===== config.mk =====
export PLATFORM = ihp-sg13g2
export DESIGN_NAME = morse_msg_scheduler
export DESIGN_NICKNAME = d
export VERILOG_FILES = /design/src/rtl/morse_pkg.sv /design/src/rtl/morse_letter_fifo.sv /design/src/rtl/morse_msg_scheduler.sv
export SDC_FILE = /design/constraint.sdc
export NUM_CORES = 1
export LEC_CHECK = 0
export ABC_AREA = 1
export BUFFER_PORTS_ARGS = -buffer_cell sg13g2_buf_2
export CAP_MARGIN = 20
export CORE_UTILIZATION = 35
export CTS_BUF_LIST = sg13g2_buf_8
export DETAILED_ROUTE_END_ITERATION = 16
export PLACE_DENSITY = 0.54
export RECOVER_POWER = 25
export SYNTH_ARGS = -nofsm -noshare
export SYNTH_HDL_FRONTEND = slang
export SYNTH_SLANG_ARGS = --single-unit

===== constraint.sdc =====
create_clock -name Clk -period 1.5 [get_ports Clk]
set_input_delay 0.3 -clock Clk [delete_from_list [all_inputs] [get_ports Clk]]
set_output_delay 0.3 -clock Clk [all_outputs]
set_load 0.02 [all_outputs]

===== src/rtl/morse_pkg.sv =====
// morse_pkg: FSM state encoding, A..H letter table and Morse unit lengths
// shared by the scheduler and its letter queue.
package morse_pkg;

    typedef enum logic [2:0] {
        IDLE,
        LOAD,
        ON,
        GAP,
        LGAP
    } state_t;

    typedef struct packed {
        logic [2:0] cnt;
        logic [3:0] pat;
    } letter_t;

    localparam int DOT_U  = 1;
    localparam int DASH_U = 3;
    localparam int EGAP_U = 1;
    localparam int LGAP_U = 3;
    localparam int WGAP_U = 7;

    // Pattern is MSB-first, 1 = dash, left-aligned in 4 bits.
    function automatic letter_t letter_info(input logic [2:0] code);
        letter_t l;
        unique case (code)
            3'd0:    l = '{cnt: 3'd2, pat: 4'b0100};
            3'd1:    l = '{cnt: 3'd4, pat: 4'b1000};
            3'd2:    l = '{cnt: 3'd4, pat: 4'b1010};
            3'd3:    l = '{cnt: 3'd3, pat: 4'b1000};
            3'd4:    l = '{cnt: 3'd1, pat: 4'b0000};
            3'd5:    l = '{cnt: 3'd4, pat: 4'b0010};
            3'd6:    l = '{cnt: 3'd3, pat: 4'b1100};
            default: l = '{cnt: 3'd4, pat: 4'b0000};
        endcase
        return l;
    endfunction

endpackage


===== src/rtl/morse_letter_fifo.sv =====
// morse_letter_fifo: power-of-two letter queue with a registered
// occupancy count of 0..FIFO_DEPTH; pointers wrap naturally.
module morse_letter_fifo #(
    parameter int FIFO_DEPTH = 4,
    parameter int DW         = 3
) (
    input  logic                         Clk,
    input  logic                         Clr,
    input  logic                         push_i,
    input  logic                         pop_i,
    input  logic [DW-1:0]                data_i,
    output logic [DW-1:0]                data_o,
    output logic [$clog2(FIFO_DEPTH):0]  count_o,
    output logic                         full_o,
    output logic                         empty_o
);

    localparam int AW = $clog2(FIFO_DEPTH);

    logic [DW-1:0] mem_q [FIFO_DEPTH];
    logic [AW-1:0] wr_q, rd_q;
    logic [AW:0]   count_q;
    logic          do_push, do_pop;

    assign full_o  = (count_q == (AW+1)'(FIFO_DEPTH));
    assign empty_o = (count_q == '0);
    assign do_push = push_i && !full_o;
    assign do_pop  = pop_i && !empty_o;
    assign data_o  = mem_q[rd_q];
    assign count_o = count_q;

    always_ff @(posedge Clk) begin
        if (do_push) mem_q[wr_q] <= data_i;
    end

    always_ff @(posedge Clk or posedge Clr) begin
        if (Clr) begin
            wr_q    <= '0;
            rd_q    <= '0;
            count_q <= '0;
        end else begin
            if (do_push) wr_q <= wr_q + AW'(1);
            if (do_pop)  rd_q <= rd_q + AW'(1);
            unique case ({do_push, do_pop})
                2'b10:   count_q <= count_q + (AW+1)'(1);
                2'b01:   count_q <= count_q - (AW+1)'(1);
                default: count_q <= count_q;
            endcase
        end
    end

endmodule


===== src/rtl/morse_msg_scheduler.sv =====
// morse_msg_scheduler: queues A..H letter codes and keys them out as Morse.
// Define MORSE_WORD_GAP_EN to add in_eow and a 7-unit word gap per letter.
module morse_msg_scheduler
    import morse_pkg::*;
#(
    parameter int UNIT_CYCLES = 4,
    parameter int FIFO_DEPTH  = 4
) (
    input  logic       Clk,
    input  logic       Clr,
    input  logic       in_valid,
    input  logic [2:0] in_code,
`ifdef MORSE_WORD_GAP_EN
    input  logic       in_eow,
`endif
    output logic       in_ready,
    output logic       O,
    output logic       busy,
    output logic       letter_done
);

    localparam int CW = $clog2(FIFO_DEPTH) + 1;
    localparam logic [7:0] UC_M1  = 8'(UNIT_CYCLES - 1);
    localparam logic [2:0] U_DOT  = 3'(DOT_U);
    localparam logic [2:0] U_DASH = 3'(DASH_U);
    localparam logic [2:0] U_EGAP = 3'(EGAP_U);
    localparam logic [2:0] U_LGAP = 3'(LGAP_U - EGAP_U);
`ifdef MORSE_WORD_GAP_EN
    localparam int DW = 4;
    localparam logic [2:0] U_WGAP = 3'(WGAP_U - EGAP_U);
`else
    localparam int DW = 3;
`endif

    logic [DW-1:0] fifo_din, fifo_dout;
    logic [CW-1:0] count;
    logic          full, empty, push, pop;

    state_t        state_q, state_d;
    logic [7:0]    cyc_q, cyc_d;
    logic [2:0]    units_q, units_d;
    logic [2:0]    pat_q, pat_d;
    logic [2:0]    elems_q, elems_d;
    logic          O_q, done_q, done_d;
    logic          unit_end, last;
    logic [2:0]    gap_units;
    letter_t       info;

`ifdef MORSE_WORD_GAP_EN
    logic eow_q, eow_d;
    assign fifo_din  = {in_eow, in_code};
    assign gap_units = eow_q ? U_WGAP : U_LGAP;
`else
    assign fifo_din  = in_code;
    assign gap_units = U_LGAP;
`endif

    assign in_ready    = (count < CW'(FIFO_DEPTH));
    assign push        = in_valid && !full;
    assign busy        = (state_q != IDLE) || !empty;
    assign O           = O_q;
    assign letter_done = done_q;
    assign unit_end    = (cyc_q == UC_M1);
    assign last        = unit_end && (units_q == 3'd1);

    morse_letter_fifo #(
        .FIFO_DEPTH(FIFO_DEPTH),
        .DW        (DW)
    ) u_fifo (
        .Clk    (Clk),
        .Clr    (Clr),
        .push_i (push),
        .pop_i  (pop),
        .data_i (fifo_din),
        .data_o (fifo_dout),
        .count_o(count),
        .full_o (full),
        .empty_o(empty)
    );

    always_comb begin
        info    = letter_info(fifo_dout[2:0]);
        state_d = state_q;
        cyc_d   = cyc_q;
        units_d = units_q;
        pat_d   = pat_q;
        elems_d = elems_q;
        pop     = 1'b0;
`ifdef MORSE_WORD_GAP_EN
        eow_d   = eow_q;
`endif
        // Timed states step a cycle counter within a unit, then a unit count.
        if (state_q inside {ON, GAP, LGAP}) begin
            cyc_d   = unit_end ? 8'd0 : cyc_q + 8'd1;
            units_d = unit_end ? units_q - 3'd1 : units_q;
        end
        unique case (state_q)
            IDLE: if (!empty) state_d = LOAD;
            LOAD: begin
                pop     = 1'b1;
                pat_d   = info.pat[2:0];
                elems_d = info.cnt;
                cyc_d   = 8'd0;
                units_d = info.pat[3] ? U_DASH : U_DOT;
                state_d = ON;
`ifdef MORSE_WORD_GAP_EN
                eow_d   = fifo_dout[3];
`endif
            end
            ON: if (last) begin
                state_d = GAP;
                units_d = U_EGAP;
            end
            GAP: if (last) begin
                if (elems_q > 3'd1) begin
                    state_d = ON;
                    pat_d   = {pat_q[1:0], 1'b0};
                    elems_d = elems_q - 3'd1;
                    units_d = pat_q[2] ? U_DASH : U_DOT;
                end else begin
                    state_d = LGAP;
                    units_d = gap_units;
                end
            end
            LGAP: if (last) state_d = empty ? IDLE : LOAD;
            default: state_d = IDLE;
        endcase
        done_d = (state_d == LGAP) && (cyc_d == UC_M1) && (units_d == 3'd1);
    end

    always_ff @(posedge Clk or posedge Clr) begin
        if (Clr) begin
            state_q <= IDLE;
            cyc_q   <= '0;
            units_q <= '0;
            pat_q   <= '0;
            elems_q <= '0;
            O_q     <= 1'b0;
            done_q  <= 1'b0;
`ifdef MORSE_WORD_GAP_EN
            eow_q   <= 1'b0;
`endif
        end else begin
            state_q <= state_d;
            cyc_q   <= cyc_d;
            units_q <= units_d;
            pat_q   <= pat_d;
            elems_q <= elems_d;
            O_q     <= (state_d == ON);
            done_q  <= done_d;
`ifdef MORSE_WORD_GAP_EN
            eow_q   <= eow_d;
`endif
        end
    end

endmodule


===== ihp-sg13g2_excerpts/config.mk =====
# From ihp-sg13g2/config.mk (excerpt)
# A value set with ?= is a default, which the design's own settings replace.
export DONT_USE_CELLS += \
sg13g2_lgcp_1 \
sg13g2_sighold \
sg13g2_slgcp_1 \
sg13g2_dfrbp_2
export IO_PLACER_V ?= Metal2
export IO_PLACER_H ?= Metal3
export MIN_ROUTING_LAYER    ?= Metal2
export MAX_ROUTING_LAYER    ?= Metal5

===== ihp-sg13g2_excerpts/tech.lef =====
# From ihp-sg13g2/lef/sg13g2_tech.lef (excerpt)
LAYER Metal2
  TYPE ROUTING ;
  DIRECTION VERTICAL ;
  PITCH 0.48 ;
  WIDTH 0.20 ;
END Metal2
LAYER Metal3
  TYPE ROUTING ;
  DIRECTION HORIZONTAL ;
  PITCH 0.42 ;
  WIDTH 0.20 ;
END Metal3
LAYER Metal4
  TYPE ROUTING ;
  DIRECTION VERTICAL ;
  PITCH 0.48 ;
  WIDTH 0.20 ;
END Metal4
LAYER Metal5
  TYPE ROUTING ;
  DIRECTION HORIZONTAL ;
  PITCH 0.42 ;
  WIDTH 0.20 ;
END Metal5
# From ihp-sg13g2/lef/sg13g2_stdcell.lef (excerpt)
SITE CoreSite
  CLASS CORE ;
  SIZE 0.48 BY 3.78 ;
END CoreSite

===== ihp-sg13g2_excerpts/setRC.tcl =====
# From ihp-sg13g2/setRC.tcl (excerpt)
# Resistance in kohm and capacitance in pF, per um of wire. Final timing uses extracted values instead.
set_layer_rc -layer Metal2 -resistance 2.53519E-03 -capacitance 1.69121E-04
set_layer_rc -layer Metal3 -resistance 1.54329E-03 -capacitance 1.82832E-04
set_layer_rc -layer Metal4 -resistance 6.31424E-04 -capacitance 1.66454E-04
set_layer_rc -layer Metal5 -resistance 6.84051E-04 -capacitance 8.57431E-05
set_wire_rc -signal -resistance 2.07259E-03 -capacitance 1.73072E-04
set_wire_rc -clock -resistance 2.48603E-03 -capacitance 1.44812E-04

===== ihp-sg13g2_excerpts/cells.lib =====
/* An excerpt, not the whole library; the values are those that the flow read. It holds, for a
   selection of cell families, the type with the most total area after synthesis of run 1. Some
   cells of the worst setup path after layout of run 1 are included. Delay tables are given for some
   arcs of that path. The other tables are samples, cut to their first index points. Everything else
   is left out. */
/* ihp-sg13g2/lib/sg13g2_stdcell_typ_1p20V_25C.lib */
library (sg13g2_stdcell_typ_1p20V_25C) {
  delay_model : table_lookup;
  capacitive_load_unit (1,pf);
  leakage_power_unit : "1pW";
  time_unit : "1ns";
  voltage_unit : "1V";
  nom_temperature : 25;
  nom_voltage : 1.2;
  operating_conditions (sg13g2_stdcell_typ_1p20V_25C) {
    process : 1;
    temperature : 25;
    voltage : 1.2;
  }
  lu_table_template (TIMING_DELAY_7x7ds1) {
    variable_1 : input_net_transition;
    variable_2 : total_output_net_capacitance;
  }
  power_lut_template (passive_POWER_7x1ds1) {
    variable_1 : input_transition_time;
  }
  cell (sg13g2_and2_1) {
    area : 9.072;
    pin (X) {
      direction : "output";
      function : "(A*B)";
      timing () {
        related_pin : "A";
        timing_sense : positive_unate;
        timing_type : combinational;
        cell_fall (TIMING_DELAY_7x7ds1) {
          index_1 ("0.0186, 0.0966, 0.174, 0.3294, 0.6408, 1.263, 2.5074");
          index_2 ("0.001, 0.0234, 0.039, 0.0648, 0.108, 0.18, 0.3");
          values ( \
            "0.0563805, 0.112298, 0.147222, 0.204624, 0.300712, 0.460432, 0.726591", \
            "0.0899375, 0.147249, 0.182314, 0.239771, 0.335786, 0.49548, 0.761665", \
            "0.110853, 0.169767, 0.205039, 0.262522, 0.358589, 0.518246, 0.784509", \
            "0.140165, 0.202738, 0.237988, 0.295713, 0.391837, 0.551474, 0.817923", \
            "0.17905, 0.249424, 0.284744, 0.342241, 0.438109, 0.597907, 0.863936", \
            "0.227488, 0.309959, 0.347951, 0.405457, 0.50094, 0.660734, 0.925887", \
            "0.285461, 0.388652, 0.430163, 0.490395, 0.588358, 0.747735, 1.01289" \
          );
        }
      }
    }
    pin (A) {
      direction : "input";
      capacitance : 0.00254256;
    }
    pin (B) {
      direction : "input";
      capacitance : 0.00253612;
    }
  }
  cell (sg13g2_dfrbpq_1) {
    area : 48.9888;
    cell_leakage_power : 510.516;
    pin (Q) {
      direction : "output";
      function : "IQ";
    }
    pin (CLK) {
      direction : "input";
      capacitance : 0.00276968;
      internal_power () {
        rise_power (passive_POWER_7x1ds1) {
          index_1 ("0.0186, 0.0966, 0.174");
          values ( \
            "0.0110468, 0.0106605, 0.0106869" \
          );
        }
      }
    }
    pin (D) {
      direction : "input";
      capacitance : 0.00141962;
    }
    pin (RESET_B) {
      direction : "input";
      capacitance : 0.00508666;
    }
    ff (IQ,IQN) {
      clear : "RESET_B'";
      clocked_on : "CLK";
      next_state : "D";
    }
  }
  cell (sg13g2_inv_4) {
    area : 10.8864;
    pin (Y) {
      direction : "output";
      function : "!(A)";
      timing () {
        related_pin : "A";
        timing_sense : negative_unate;
        timing_type : combinational;
        cell_fall (TIMING_DELAY_7x7ds1) {
          index_1 ("0.0186, 0.0966, 0.174, 0.3294, 0.6408, 1.263, 2.5074");
          index_2 ("0.001, 0.0936, 0.156, 0.2592, 0.432, 0.72, 1.2");
          values ( \
            "0.0162646, 0.0721143, 0.106943, 0.164463, 0.260761, 0.421334, 0.688736", \
            "0.0319803, 0.117677, 0.155566, 0.214491, 0.310953, 0.471342, 0.73874", \
            "0.0399339, 0.151627, 0.196367, 0.260684, 0.359729, 0.520436, 0.787565", \
            "0.0498548, 0.202455, 0.260076, 0.338028, 0.4494, 0.616963, 0.884761", \
            "0.0632911, 0.277363, 0.355427, 0.458509, 0.59727, 0.791468, 1.07765", \
            "0.0809626, 0.381209, 0.492814, 0.63427, 0.822692, 1.06998, 1.41155", \
            "0.10351, 0.516585, 0.67809, 0.883321, 1.14304, 1.48649, 1.93155" \
          );
        }
      }
    }
    pin (A) {
      direction : "input";
      capacitance : 0.0112211;
    }
  }
  cell (sg13g2_nand2_1) {
    area : 7.2576;
    cell_leakage_power : 81.2456;
    pin (Y) {
      direction : "output";
      function : "!(A*B)";
    }
    pin (A) {
      direction : "input";
      capacitance : 0.00288593;
    }
    pin (B) {
      direction : "input";
      capacitance : 0.00297812;
    }
  }
  cell (sg13g2_o21ai_1) {
    area : 9.072;
    cell_leakage_power : 126.64;
    pin (Y) {
      direction : "output";
      function : "!((A1+A2)*B1)";
    }
    pin (A1) {
      direction : "input";
      capacitance : 0.00337155;
    }
    pin (A2) {
      direction : "input";
      capacitance : 0.0033406;
    }
    pin (B1) {
      direction : "input";
      capacitance : 0.00320963;
    }
  }
}

# Use of the excerpt's cells after synthesis of run 1
[synth_cell_usage] lib_cell="dfrbpq_1" count=40 area_um2=1959.6
[synth_cell_usage] lib_cell="nand2_1" count=72 area_um2=522.5
[synth_cell_usage] lib_cell="o21ai_1" count=26 area_um2=235.9
[synth_cell_usage] lib_cell="and2_1" count=2 area_um2=18.1
[synth_cell_usage] lib_cell="inv_4" count=1 area_um2=10.9
[synth_cell_usage] lib_cell="other types (21)" count=141 area_um2=1197.5
[synth_cell_usage] lib_cell="total" count=282 area_um2=3944.5

# Cell delays on the worst setup path of the routed design of run 1
# With extracted wires. A load is pins plus wire; the timer also models wire resistance, so a delay can differ from the table's value at that load.
[layout_launch] path_type="register to register" launch_clock_arrival_ns=0.1694
[layout_path_arcs] lib_cell="dfrbpq_1" arc="CLK->Q" edge_in_out="rise->rise" wire_delay_in_ns=0.0000 input_slew_ns=0.0284 load_cap_pF=0.0334 arc_delay_ns=0.2537 t_out_ns=0.4231
[layout_path_arcs] lib_cell="inv_4" arc="A->Y" edge_in_out="rise->fall" wire_delay_in_ns=0.0006 input_slew_ns=0.1407 load_cap_pF=0.0145 arc_delay_ns=0.0511 t_out_ns=0.4748
[layout_path_arcs] lib_cell="nand2_2" arc="A->Y" edge_in_out="fall->rise" wire_delay_in_ns=0.0001 input_slew_ns=0.0353 load_cap_pF=0.0256 arc_delay_ns=0.0627 t_out_ns=0.5376
[layout_path_arcs] lib_cell="nand2_1" arc="B->Y" edge_in_out="rise->fall" wire_delay_in_ns=0.0003 input_slew_ns=0.0724 load_cap_pF=0.0199 arc_delay_ns=0.1375 t_out_ns=0.6754
[layout_path_arcs] lib_cell="and2_1" arc="A->X" edge_in_out="fall->fall" wire_delay_in_ns=0.0002 input_slew_ns=0.1256 load_cap_pF=0.0112 arc_delay_ns=0.1242 t_out_ns=0.7998
[layout_path_arcs] lib_cell="nor3_1" arc="B->Y" edge_in_out="fall->rise" wire_delay_in_ns=0.0001 input_slew_ns=0.0461 load_cap_pF=0.0086 arc_delay_ns=0.1483 t_out_ns=0.9482
[layout_path_arcs] lib_cell="nand2_1" arc="A->Y" edge_in_out="rise->fall" wire_delay_in_ns=0.0002 input_slew_ns=0.1453 load_cap_pF=0.0077 arc_delay_ns=0.0988 t_out_ns=1.0471
[layout_path_arcs] lib_cell="nor2_1" arc="B->Y" edge_in_out="fall->rise" wire_delay_in_ns=0.0001 input_slew_ns=0.0739 load_cap_pF=0.0034 arc_delay_ns=0.0669 t_out_ns=1.1141
[layout_path_arcs] lib_cell="nand2_1" arc="B->Y" edge_in_out="rise->fall" wire_delay_in_ns=0.0000 input_slew_ns=0.0561 load_cap_pF=0.0089 arc_delay_ns=0.0819 t_out_ns=1.1960
[layout_path_arcs] lib_cell="nor2_2" arc="B->Y" edge_in_out="fall->rise" wire_delay_in_ns=0.0001 input_slew_ns=0.0671 load_cap_pF=0.0049 arc_delay_ns=0.0572 t_out_ns=1.2533
[layout_path_arcs] lib_cell="nand3_1" arc="A->Y" edge_in_out="rise->fall" wire_delay_in_ns=0.0000 input_slew_ns=0.0463 load_cap_pF=0.0033 arc_delay_ns=0.0676 t_out_ns=1.3210
[layout_path_arcs] lib_cell="nor2b_1" arc="A->Y" edge_in_out="fall->rise" wire_delay_in_ns=0.0000 input_slew_ns=0.0558 load_cap_pF=0.0018 arc_delay_ns=0.0511 t_out_ns=1.3721
[layout_path_end] arrival_time_ns=1.3721 t_required_ns=1.5505 slack_ns=0.1784

==> load_flow_metrics.sql, run 1 <==
INSERT INTO impl_metrics (metric_group, metric, value, unit) VALUES
('status', 'status', 'finished, final reports clean', ''),
('power', 'finalPower', '4.43', 'mW'),
('setup_path', 'worst_r2r_startpoint', 'state_q[2]', ''),
('routing', 'first_iter_violations', '112', ''),
('timing', 'timing_max_transition_violations_final', '0', ''),
('routing', 'detail_route_metal3_wl', '2920', 'um'),
('routing', 'vias', '1777', ''),
('power', 'peakVddDrop', '8860', 'uV'),
('global_routing', 'first_global_vias', '1885', ''),
('routing', 'routedWlPerCell', '19.7', 'um'),
('timing', 'postLayoutSetupSlackWorst', '178', 'ps'),
('synth', 'number_of_storage_elements_in_the_synthesis_netlist', '40', ''),
('timing', 'worst_pin_slew', '264', 'ps'),
('power', 'p_leak', '418', 'nW'),
('finish', 'final_cell_area', '4370', 'sq um'),
('clock_network', 'cts_buffer_depth', '2', ''),
('timing', 'fanout_violations', '0', ''),
('placed_design', 'portBuffers', '9', ''),
('global_routing', 'grt_max_degree', '9', ''),
('placed_design', 'sum_of_net_half_perimeters_after_detailed_placement', '4860', 'um'),
('routing', 'number_of_vias_per_cell', '5.57', ''),
('routing', 'drtPass1Iterations', '4', ''),
('finish', 'drive_above_1_share', '12.2', '%'),
('hold_path', 'worstHoldEndpoint', 'u_fifo.mem_q[2][2]', ''),
('clock_network', 'cts-htree-levels', '3', ''),
('timing', 'timing.setup.tns', '0', 'ps'),
('clock_network', 'clock_transition_at_path_regs', '30', 'ps'),
('setup_path', 'crit_arrival', '1370', 'ps'),
('clock_network', 'tritoncts', 'done', ''),
('setup_path', 'cp_data_required_time', '1550', 'ps'),
('timing', 'timing.max_slew.rel_slack', '89.5', '%'),
('timing', 'post-route-period-util', '88.1', '%'),
('timing', 'report.final.hold_viol_count', '0', ''),
('global_routing', 'globalRoute.totalOverflow', '0', ''),
('routing', 'totalWireLength', '6280', 'um'),
('floorplanning', 'die_height', '141', 'um'),
('placed_design', 'preCtsSetupSlack', '183', 'ps'),
('finish', 'net_count_final', '327', ''),
('synth', 'yosys.cell_types.count', '26', ''),
('floorplanning', 'std_cell_rows', '27', ''),
('setup_path', 'worst-r2r-setup-slack', '180', 'ps'),
('floorplanning', 'floorplan.core_area', '10800', 'sq um'),
('hold_path', 'timing.hold.worst.class', 'register to register', ''),
('floorplanning', 'fp.dieW', '141', 'um'),
('synth', 'syn-mean-instance-area', '14.0', 'sq um'),
('placed_design', 'cell_area_after_placement', '4160', 'sq um'),
('setup_path', 'crit_path_max_fanout', '5', ''),
('routing', 'route.detailed.drc', '0', ''),
('finish', 'final_core_util', '40.5', '%'),
('routing', 'drt-metal2-wl', '3270', 'um'),
('clock_network', 'clock_sinks', '40', ''),
('setup_path', 'rr_endpoint', 'letter_done', ''),
('placed_design', 'gp_congestion', '0.452', ''),
('timing', 'final.hold.worst_slack', '287', 'ps'),
('routing', 'antenna_violating_nets_post_route', '0', ''),
('hold_path', 'whs_path_depth', '2', ''),
('synth', 'synthCells', '282', ''),
('finish', 'layout.cells.non_filler', '319', ''),
('clock_network', 'insertion_delay', '170', 'ps'),
('power', 'power_per_cell_area', '1010', 'nW/um^2'),
('timing', 'timing.clock.skew', '2.36', 'ps'),
('setup_path', 'cp-start-kind', 'register', ''),
('clock_network', 'number_of_clock_buffers_inserted_by_tritoncts', '9', ''),
('floorplanning', 'num_io_pins', '10', ''),
('clock_network', 'hold_bufs_inserted_after_cts', '0', ''),
('global_routing', 'number_of_antenna_violations_at_the_first_check_in_global_routing', '0', ''),
('clock_network', 'cts-root-buf', 'buf_8', ''),
('placed_design', 'dp.cells', '310', ''),
('synth', 'netlist_area', '3940', 'sq um'),
('hold_path', 'worst_hold_startpoint', 'u_fifo.mem_q[2][2]', ''),
('flow_run', 'drv.max_cap_violation_count', '0', '');
==> critical path, cell delays in order, from the launching register on <==
cell and delay [ps]:
dfrbpq_1 250, inv_4 50, nand2_2 60, nand2_1 140, and2_1 120, nor3_1 150
nand2_1 100, nor2_1 70, nand2_1 80, nor2_2 60, nand3_1 70, nor2b_1 50
==> power by group <==
part | switching [mW] | total (mW) | internal, mW
clock | 0.280 | 0.721 | 0.440
sequential | 0.218 | 2.33 | 2.12
combinational | 0.866 | 1.38 | 0.511
total | 1.36 | 4.43 | 3.07
==> synthesized netlist by cell type <==
cell type   n  area (sq um)
a22oi_1     1          10.8
nand2_2     9          98.0
nor2b_2     1          12.7
nand2_1    72           523
a221oi_1    2          29.0
dfrbpq_1   40          1960
inv_1      38           207
a21o_1      2          25.4
buf_4       1          14.5
o21ai_1    26           236
nor2_2      7          76.2
a21oi_2     1          14.5
nor3_1      5          45.4
nand3_1    25           227
inv_4       1          10.9
a21oi_1     4          36.3
and2_1      2          18.1
xor2_1      1          14.5
inv_2       3          21.8
xnor2_1     5          72.6
nor2_1     22           160
tiehi       1          7.26
nand4_1     2          21.8
nand3b_1    1          12.7
nor2b_1     6          54.4
nand2b_1    4          36.3
==> repair_timing <==
item | CTS | global route
endpoints found under the hold margin | 0 | 0
setup endpoints to repair | 0 | 1
resized for setup | 0 | 1
setup buffers | 0 | 0
==> kinds of logic after synthesis <==
family / synth area share (%)
xor+xnor: 2.21
other cells: 0.184
flops: 49.7
compound gates: 8.92
simple gates: 32.6
buf+inv: 6.44
==> placed cells by master (no fill, tap or decap), types with 9 or more instances in the layout <==
master / count
buf_1: 11
buf_8: 9
dfrbpq_1: 39
inv_1: 38
nand2_1: 72
nand2_2: 9
nand3_1: 25
nor2_1: 22
o21ai_1: 26
tiehi: 12
==> registers in the layout (all words and copies together), names as in the netlist <==
signal,count
u_fifo.mem_q,12
cyc_q,8
elems_q,3
state_q,3
u_fifo.count_o,3
units_q,3
pat_q,2
u_fifo.rd_q,2
u_fifo.wr_q,2
O,1
letter_done,1
==> layer usage <==
metal	part of all wire, %	global-route usage (%)
Metal3	47	8.34
Metal2	52	11.4
Metal5	0	0
Metal4	1.3	0
==> worst max-delay path by stage <==
stage,startpoint,endpoint,depth (start not counted)
final,state_q[2],letter_done,11
after detailed placement,u_fifo.rd_q[0],letter_done,12
after global placement,state_q[0],letter_done,11
after global routing,state_q[0],letter_done,11
after floorplan,state_q[1],letter_done,11
after CTS,u_fifo.rd_q[0],letter_done,12
==> cell type report <==
cell class,instances,area [sq um]
flip-flops and latches,40,1960
tie cells,12,87.1
clock buffers,9,212
fillers,687,6410
inverters,42,240
repair buffers,18,143
multi-input cells,198,1720
(Power assumes the default switching activity.)
==> run 2: changes to the inputs <==
- CELL_PAD_IN_SITES_DETAIL_PLACEMENT: default -> 1
- CELL_PAD_IN_SITES_GLOBAL_PLACEMENT: default -> 2
- PLACE_DENSITY: 0.54 -> 0.76
==> run 2 against run 1 <==
Net effect:
- combinational power increased by 4%
- wire length increased by 12%
- sequential share of layout area shrank 0.093 points
- critical path depth decreased by 1
- utilization up 0.084 points
- critical path type unchanged
- largest power group unchanged
- highest routed layer unchanged
==> load_flow_metrics.sql, run 2 (synthesis results as in run 1) <==
INSERT INTO impl_metrics (metric_group, metric, value, unit) VALUES
('status', 'status', 'finished, final reports clean', ''),
('finish', 'layout.cells.non_filler', '319', ''),
('power', 'finalPower', '4.50', 'mW'),
('routing', 'vias', '1827', ''),
('clock_network', 'clock_sinks', '40', ''),
('clock_network', 'post-cts-setup-buffer-count', '0', ''),
('timing', 'report.final.hold_viol_count', '0', ''),
('finish', 'net_count_final', '327', ''),
('routing', 'drtPass1Iterations', '4', ''),
('setup_path', 'crit_path_end_kind', 'register', ''),
('timing', 'timing.setup.tns', '0', 'ps'),
('clock_network', 'number_of_clock_buffers_inserted_by_tritoncts', '9', ''),
('finish', 'nFillCells', '794', ''),
('clock_network', 'cts_resized', '0', ''),
('timing', 'timing.max_slew.rel_slack', '88.9', '%'),
('power', 'p_leak', '390', 'nW'),
('global_routing', 'grt_pass1_wl', '11800', 'um'),
('placed_design', 'dp.cells', '310', ''),
('finish', 'final_core_util', '40.6', '%'),
('routing', 'route.detailed.drc', '0', ''),
('hold_path', 'timing.hold.worst.class', 'register to register', ''),
('finish', 'area_growth', '10.9', '%'),
('timing', 'period_needed', '1320', 'ps'),
('clock_network', 'cts-root-buf', 'buf_8', ''),
('placed_design', 'gp_congestion', '0.454', ''),
('setup_path', 'worst-r2r-setup-slack', '180', 'ps'),
('floorplanning', 'std_cell_rows', '27', ''),
('global_routing', 'grt.total_usage', '5.30', '%'),
('finish', 'drive_above_1_share', '13.2', '%'),
('routing', 'routedWlPerCell', '22.1', 'um'),
('global_routing', 'grt_max_degree', '9', ''),
('timing', 'report.final.setup_viol', '0', ''),
('clock_network', 'tritoncts', 'done', ''),
('global_routing', 'number_of_antenna_violations_at_the_first_check_in_global_routing', '0', ''),
('flow_run', 'drv.max_cap_violation_count', '0', ''),
('setup_path', 'crit_arrival', '1370', 'ps'),
('timing', 'grt_setup_unrepaired', 'no', ''),
('routing', 'first_iter_violations', '70', ''),
('setup_path', 'rr_endpoint', 'letter_done', ''),
('timing', 'post-route-period-util', '88.0', '%'),
('routing', 'drt-metal2-wl', '3600', 'um'),
('hold_path', 'worstHoldEndpoint', 'u_fifo.mem_q[2][2]', ''),
('clock_network', 'hold_bufs_inserted_after_cts', '0', ''),
('setup_path', 'cp_data_required_time', '1550', 'ps'),
('setup_path', 'timing_worst_setup_path_type', 'register to register', ''),
('power', 'peakVddDrop', '11900', 'uV'),
('timing', 'timing.clock.skew', '2.00', 'ps'),
('finish', 'commonest_cells_after_routing_fill_and_taps_aside', '71 x nand2_1, 39 x dfrbpq_1, 38 x inv_1, 26 x o21ai_1, 25 x nand3_1', ''),
('setup_path', 'crit_path_max_fanout', '6', ''),
('finish', 'number_of_flip_flops_in_the_largest_register', '12', ''),
('clock_network', 'cts-htree-levels', '3', ''),
('routing', 'antenna_violating_nets_post_route', '0', ''),
('global_routing', 'first_global_vias', '2058', ''),
('routing', 'totalWireLength', '7040', 'um'),
('routing', 'metal4_wirelength', '29', 'um'),
('finish', 'layout_top_registers', 'u_fifo.mem_q (12), cyc_q (8)', ''),
('power', 'power_per_cell_area', '1030', 'nW/um^2'),
('routing', 'detail_route_metal3_wl', '3410', 'um'),
('finish', 'final_cell_area', '4380', 'sq um'),
('placed_design', 'cell_area_after_placement', '4160', 'sq um'),
('finish', 'antenna_cells_inserted', '0', ''),
('timing', 'timing_max_transition_violations_final', '0', ''),
('floorplanning', 'floorplan.tapcells', '0', ''),
('floorplanning', 'num_io_pins', '10', ''),
('timing', 'maxClockFrequency', '757', 'MHz'),
('finish', 'mostFrequentLayoutCell', 'nand2_1', ''),
('setup_path', 'cp-start-kind', 'register', ''),
('floorplanning', 'die_height', '141', 'um'),
('floorplanning', 'floorplan.initialDensity', '36.6', '%'),
('hold_path', 'worst_hold_startpoint', 'u_fifo.mem_q[2][2]', ''),
('global_routing', 'globalRoute.totalOverflow', '0', ''),
('floorplanning', 'floorplan.core_area', '10800', 'sq um'),
('finish', 'regMostFlops', 'u_fifo.mem_q', ''),
('clock_network', 'insertion_delay', '170', 'ps'),
('setup_path', 'worst_r2r_startpoint', 'state_q[0]', ''),
('floorplanning', 'fp.dieW', '141', 'um'),
('routing', 'number_of_vias_per_cell', '5.73', ''),
('floorplanning', 'area_of_the_die', '19900', 'sq um'),
('timing', 'worst_pin_slew', '278', 'ps'),
('placed_design', 'portBuffers', '9', ''),
('timing', 'fanout_violations', '0', ''),
('clock_network', 'cts_buffer_depth', '2', ''),
('placed_design', 'sum_of_net_half_perimeters_after_detailed_placement', '5530', 'um'),
('setup_path', 'worst_r2r_path_depth', '10', ''),
('clock_network', 'clock_transition_at_path_regs', '30', 'ps'),
('hold_path', 'whs_path_depth', '2', '');
-- run 2: cell count changes in the layout (fill, tap and decap cells not counted) --
cell / delta
buf_1: -1
buf_2: +1
nand2_1: -1
nand2_2: +1
nor2_1: -1
nor2_2: +1
-- run 2: metal layers --
metal	part of all wire (%)	global-route usage, %
Metal3	48	9.09
Metal4	0.41	0
Metal5	0	0
Metal2	51	12.5
-- run 2: final cells by class --
| type | instances | area [sq um] | area share [%] |
|---|---|---|---|
| Clock buffer | 9 | 212 | 4.85 |
| Multi-Input combinational cell | 198 | 1730 | 39.6 |
| Timing Repair Buffer | 18 | 145 | 3.32 |
| Inverter | 42 | 240 | 5.47 |
| Tie cell | 12 | 87.1 | 1.99 |
| Sequential cell | 40 | 1960 | 44.8 |
-- run 2: power by group --
group | switching [mW] | total [mW] | internal, mW
logic | 0.921 | 1.44 | 0.516
clock network | 0.283 | 0.724 | 0.440
registers | 0.222 | 2.34 | 2.12
-- run 2: metrics by stage --
stage / hold WS, ps / worst slack (ps)
global placement: 279 / 138
floorplan: 267 / 393
finish: 292 / 180
global route: 313 / 34.3
CTS: 293 / 108
detailed placement: 284 / 117
-- run 2: worst max-delay path by stage --
stage / startpoint / endpoint / slack (ps) / cells past startpoint
2_1_floorplan: state_q[1] / letter_done / 390 / 11
3_3_place_gp: state_q[0] / letter_done / 140 / 10
3_5_place_dp: state_q[0] / letter_done / 120 / 11
4_1_cts: u_fifo.rd_q[0] / letter_done / 110 / 12
5_1_grt: state_q[1] / letter_done / 30 / 11
6_report: state_q[0] / letter_done / 180 / 10
-- run 2: critical path, cell delays in order (launching register included) --
cell      delay [ps]
dfrbpq_1         220
inv_1             70
nor2_1           150
nand2_2          150
buf_2            150
buf_1            120
nand3_1           70
nand2_1           60
nor2b_1           60
nand3_1           90
nor2b_1           50
==> run 3: changes to the inputs <==
- CORE_MARGIN: default -> 35
- CORE_UTILIZATION: 35 -> 40
- PLACE_DENSITY: 0.76 -> 0.85
==> run 3 against run 2 <==
Net effect:
- count of clock-buffer cells in the layout stayed put
- global-route usage shrank 1.8 points
- non-clock buffer count decreased by 1
- register-to-register slack worse by 20 ps
- cell area is essentially flat
- total power down 0.81%
- worst hold slack worse by 2.8 ps
- critical path type unchanged
- critical endpoint unchanged
- largest cell class unchanged
- largest power group unchanged
==> load_flow_metrics.sql, run 3 (synthesis results as in run 1) <==
INSERT INTO impl_metrics (metric_group, metric, value, unit) VALUES
('status', 'status', 'finished, final reports clean', ''),
('global_routing', 'metal3_usage', '6.05', '%'),
('timing', 'report.final.hold_viol_count', '0', ''),
('clock_network', 'tritoncts', 'done', ''),
('clock_network', 'hold_bufs_inserted_after_cts', '0', ''),
('placed_design', 'gp_congestion', '0.470', ''),
('routing', 'routedWlPerCell', '21.8', 'um'),
('global_routing', 'grt_max_degree', '9', ''),
('clock_network', 'clock_transition_at_path_regs', '30', 'ps'),
('placed_design', 'sum_of_net_half_perimeters_after_detailed_placement', '5500', 'um'),
('setup_path', 'crit_path_end_kind', 'register', ''),
('floorplanning', 'area_of_the_die', '28700', 'sq um'),
('floorplanning', 'num_io_pins', '10', ''),
('setup_path', 'crit_path_max_fanout', '8', ''),
('routing', 'antenna_violating_nets_post_route', '0', ''),
('clock_network', 'cts-root-buf', 'buf_8', ''),
('power', 'finalPower', '4.46', 'mW'),
('setup_path', 'worst-r2r-setup-slack', '160', 'ps'),
('power', 'p_leak', '296', 'nW'),
('clock_network', 'cts-htree-levels', '3', ''),
('routing', 'first_iter_violations', '80', ''),
('setup_path', 'cp_top_family', 'simple AND/OR/NAND/NOR gates', ''),
('timing', 'timing.max_slew.rel_slack', '88.6', '%'),
('global_routing', 'globalRoute.totalOverflow', '0', ''),
('floorplanning', 'floorplan.initialDensity', '42.2', '%'),
('setup_path', 'cp_data_required_time', '1540', 'ps'),
('timing', 'timing.clock.skew', '2.90', 'ps'),
('finish', 'final_core_util', '46.8', '%'),
('timing', 'timing_max_transition_violations_final', '0', ''),
('power', 'peakVddDrop', '9750', 'uV'),
('setup_path', 'timing_worst_setup_path_type', 'register to register', ''),
('setup_path', 'crit_arrival', '1380', 'ps'),
('setup_path', 'cp_num_buf_inv', '2', ''),
('timing', 'postLayoutSetupSlackWorst', '165', 'ps'),
('timing', 'timing.setup.tns', '0', 'ps'),
('clock_network', 'clock_sinks', '40', ''),
('power', 'sequentialPowerShare', '52.3', '%'),
('power', 'p_sw_share', '31.2', '%'),
('clock_network', 'cts_buffer_depth', '2', ''),
('setup_path', 'worst_r2r_startpoint', 'state_q[0]', ''),
('finish', 'area_growth', '10.9', '%'),
('clock_network', 'number_of_clock_buffers_inserted_by_tritoncts', '9', ''),
('floorplanning', 'std_cell_rows', '25', ''),
('setup_path', 'cpPeakStageDelay', '220', 'ps'),
('setup_path', 'crit_path_cell_trace', 'inv_1 > nor2_1 > nand2_2 > buf_2 > nand2_1 > nor2_1 > a21oi_1 > nand2_1 > nor2_2 > nand3_1 > nor2b_1', ''),
('placed_design', 'cell_area_after_placement', '4150', 'sq um'),
('global_routing', 'grt.total_usage', '3.48', '%'),
('global_routing', 'gr_busiest_metal', 'Metal2', ''),
('finish', 'drive_above_1_share', '13.2', '%'),
('setup_path', 'slowest_stage', 'dfrbpq_1', ''),
('power', 'switching_power', '1.39', 'mW'),
('global_routing', 'grt_pass1_wl', '11500', 'um'),
('finish', 'net_count_final', '326', ''),
('routing', 'vias', '1799', ''),
('finish', 'final_cell_area', '4370', 'sq um'),
('floorplanning', 'floorplan.core_area', '9340', 'sq um'),
('flow_run', 'drv.max_cap_violation_count', '0', ''),
('global_routing', 'first_global_vias', '1975', ''),
('power', 'clockPowerShare', '16.3', '%'),
('placed_design', 'portBuffers', '9', ''),
('finish', 'commonest_cells_after_routing_fill_and_taps_aside', '72 x nand2_1, 39 x dfrbpq_1, 38 x inv_1, 26 x o21ai_1, 25 x nand3_1', ''),
('timing', 'report.final.setup_viol', '0', ''),
('finish', 'mostFrequentLayoutCell', 'nand2_1', ''),
('routing', 'number_of_vias_per_cell', '5.66', ''),
('finish', 'layout_top_registers', 'u_fifo.mem_q (12), cyc_q (8)', ''),
('power', 'fraction_of_power_consumed_by_combinational_cells', '31.4', '%'),
('placed_design', 'preCtsSetupSlack', '95.9', 'ps'),
('setup_path', 'worst_r2r_path_depth', '11', ''),
('hold_path', 'worst_hold_startpoint', 'u_fifo.mem_q[0][0]', ''),
('timing', 'final.hold.worst_slack', '289', 'ps'),
('routing', 'drtPass1Iterations', '4', ''),
('floorplanning', 'floorplan.tapcells', '0', ''),
('floorplanning', 'die_height', '169', 'um'),
('hold_path', 'worstHoldEndpoint', 'u_fifo.mem_q[0][0]', ''),
('global_routing', 'grt_util_metal4', '0', '%'),
('timing', 'grt_setup_unrepaired', 'no', ''),
('finish', 'number_of_flip_flops_in_the_largest_register', '12', ''),
('timing', 'worst_pin_slew', '285', 'ps'),
('finish', 'antenna_cells_inserted', '0', ''),
('finish', 'layout.cells.non_filler', '318', ''),
('hold_path', 'timing.hold.worst.class', 'register to register', ''),
('setup_path', 'rr_endpoint', 'letter_done', ''),
('hold_path', 'whs_path_depth', '2', ''),
('clock_network', 'insertion_delay', '170', 'ps'),
('global_routing', 'use_metal2', '8.04', '%'),
('finish', 'nFillCells', '686', ''),
('finish', 'regMostFlops', 'u_fifo.mem_q', ''),
('timing', 'post-route-period-util', '89.0', '%'),
('placed_design', 'dp.cells', '308', ''),
('power', 'internal_power', '3.07', 'mW'),
('timing', 'maxClockFrequency', '749', 'MHz'),
('power', 'power_per_cell_area', '1020', 'nW/um^2'),
('global_routing', 'number_of_antenna_violations_at_the_first_check_in_global_routing', '0', ''),
('routing', 'totalWireLength', '6920', 'um'),
('routing', 'route.detailed.drc', '0', ''),
('timing', 'period_needed', '1340', 'ps'),
('timing', 'fanout_violations', '0', ''),
('setup_path', 'cp-start-kind', 'register', ''),
('floorplanning', 'fp.dieW', '169', 'um');
run 3: worst register-to-register path: cells and delay by family (launching register included):
kind	cells	stage delay, ps
compound gates	1	70
simple gates	8	690
flops	1	220
buf+inv	2	230
run 3: how the worst max path moves through the flow:
| stage | depth (start not counted) | start | endpoint | slack, ps |
|---|---|---|---|---|
| 6_report | 11 | state_q[0] | letter_done | 160 |
| 5_1_grt | 12 | cyc_q[0] | letter_done | 0.6 |
| 4_1_cts | 12 | u_fifo.rd_q[0] | letter_done | 80 |
| 3_5_place_dp | 12 | u_fifo.rd_q[0] | letter_done | 100 |
| 3_3_place_gp | 11 | state_q[0] | letter_done | 140 |
| 2_1_floorplan | 11 | state_q[1] | letter_done | 390 |
run 3: per-layer routing:
metal,vias to the layer above,share of wire (%),wire (um)
Metal5,-,0,0
Metal4,0,1.2,85
Metal3,14,48,3300
Metal2,794,51,3540
Metal1,991,-,-
run 3: what timing repair did:
item	4_1_cts	5_1_grt
setup buffers	0	1
setup endpoints to repair	0	1
gates resized for setup	0	5
run 3: final cells by class:
class                      instances  area, sq um  area share [%]
sequential                        40         1960            44.9
multi-input combinational        198         1730            39.6
inverter                          42          243            5.56
clock buffer                       9          212            4.85
timing repair buffer              17          138            3.15
tie                               12         87.1            1.99
run 3: power by group through the flow:
| stage | clock network (mW) | logic [mW] | registers (mW) |
|---|---|---|---|
| floorplan | 0 | 1.08 | 2.29 |
| global route | 0.783 | 1.63 | 2.38 |
| global placement | 0 | 1.39 | 2.34 |
| detailed placement | 0 | 1.41 | 2.34 |
| CTS | 0.745 | 1.42 | 2.33 |
| finish | 0.727 | 1.40 | 2.33 |
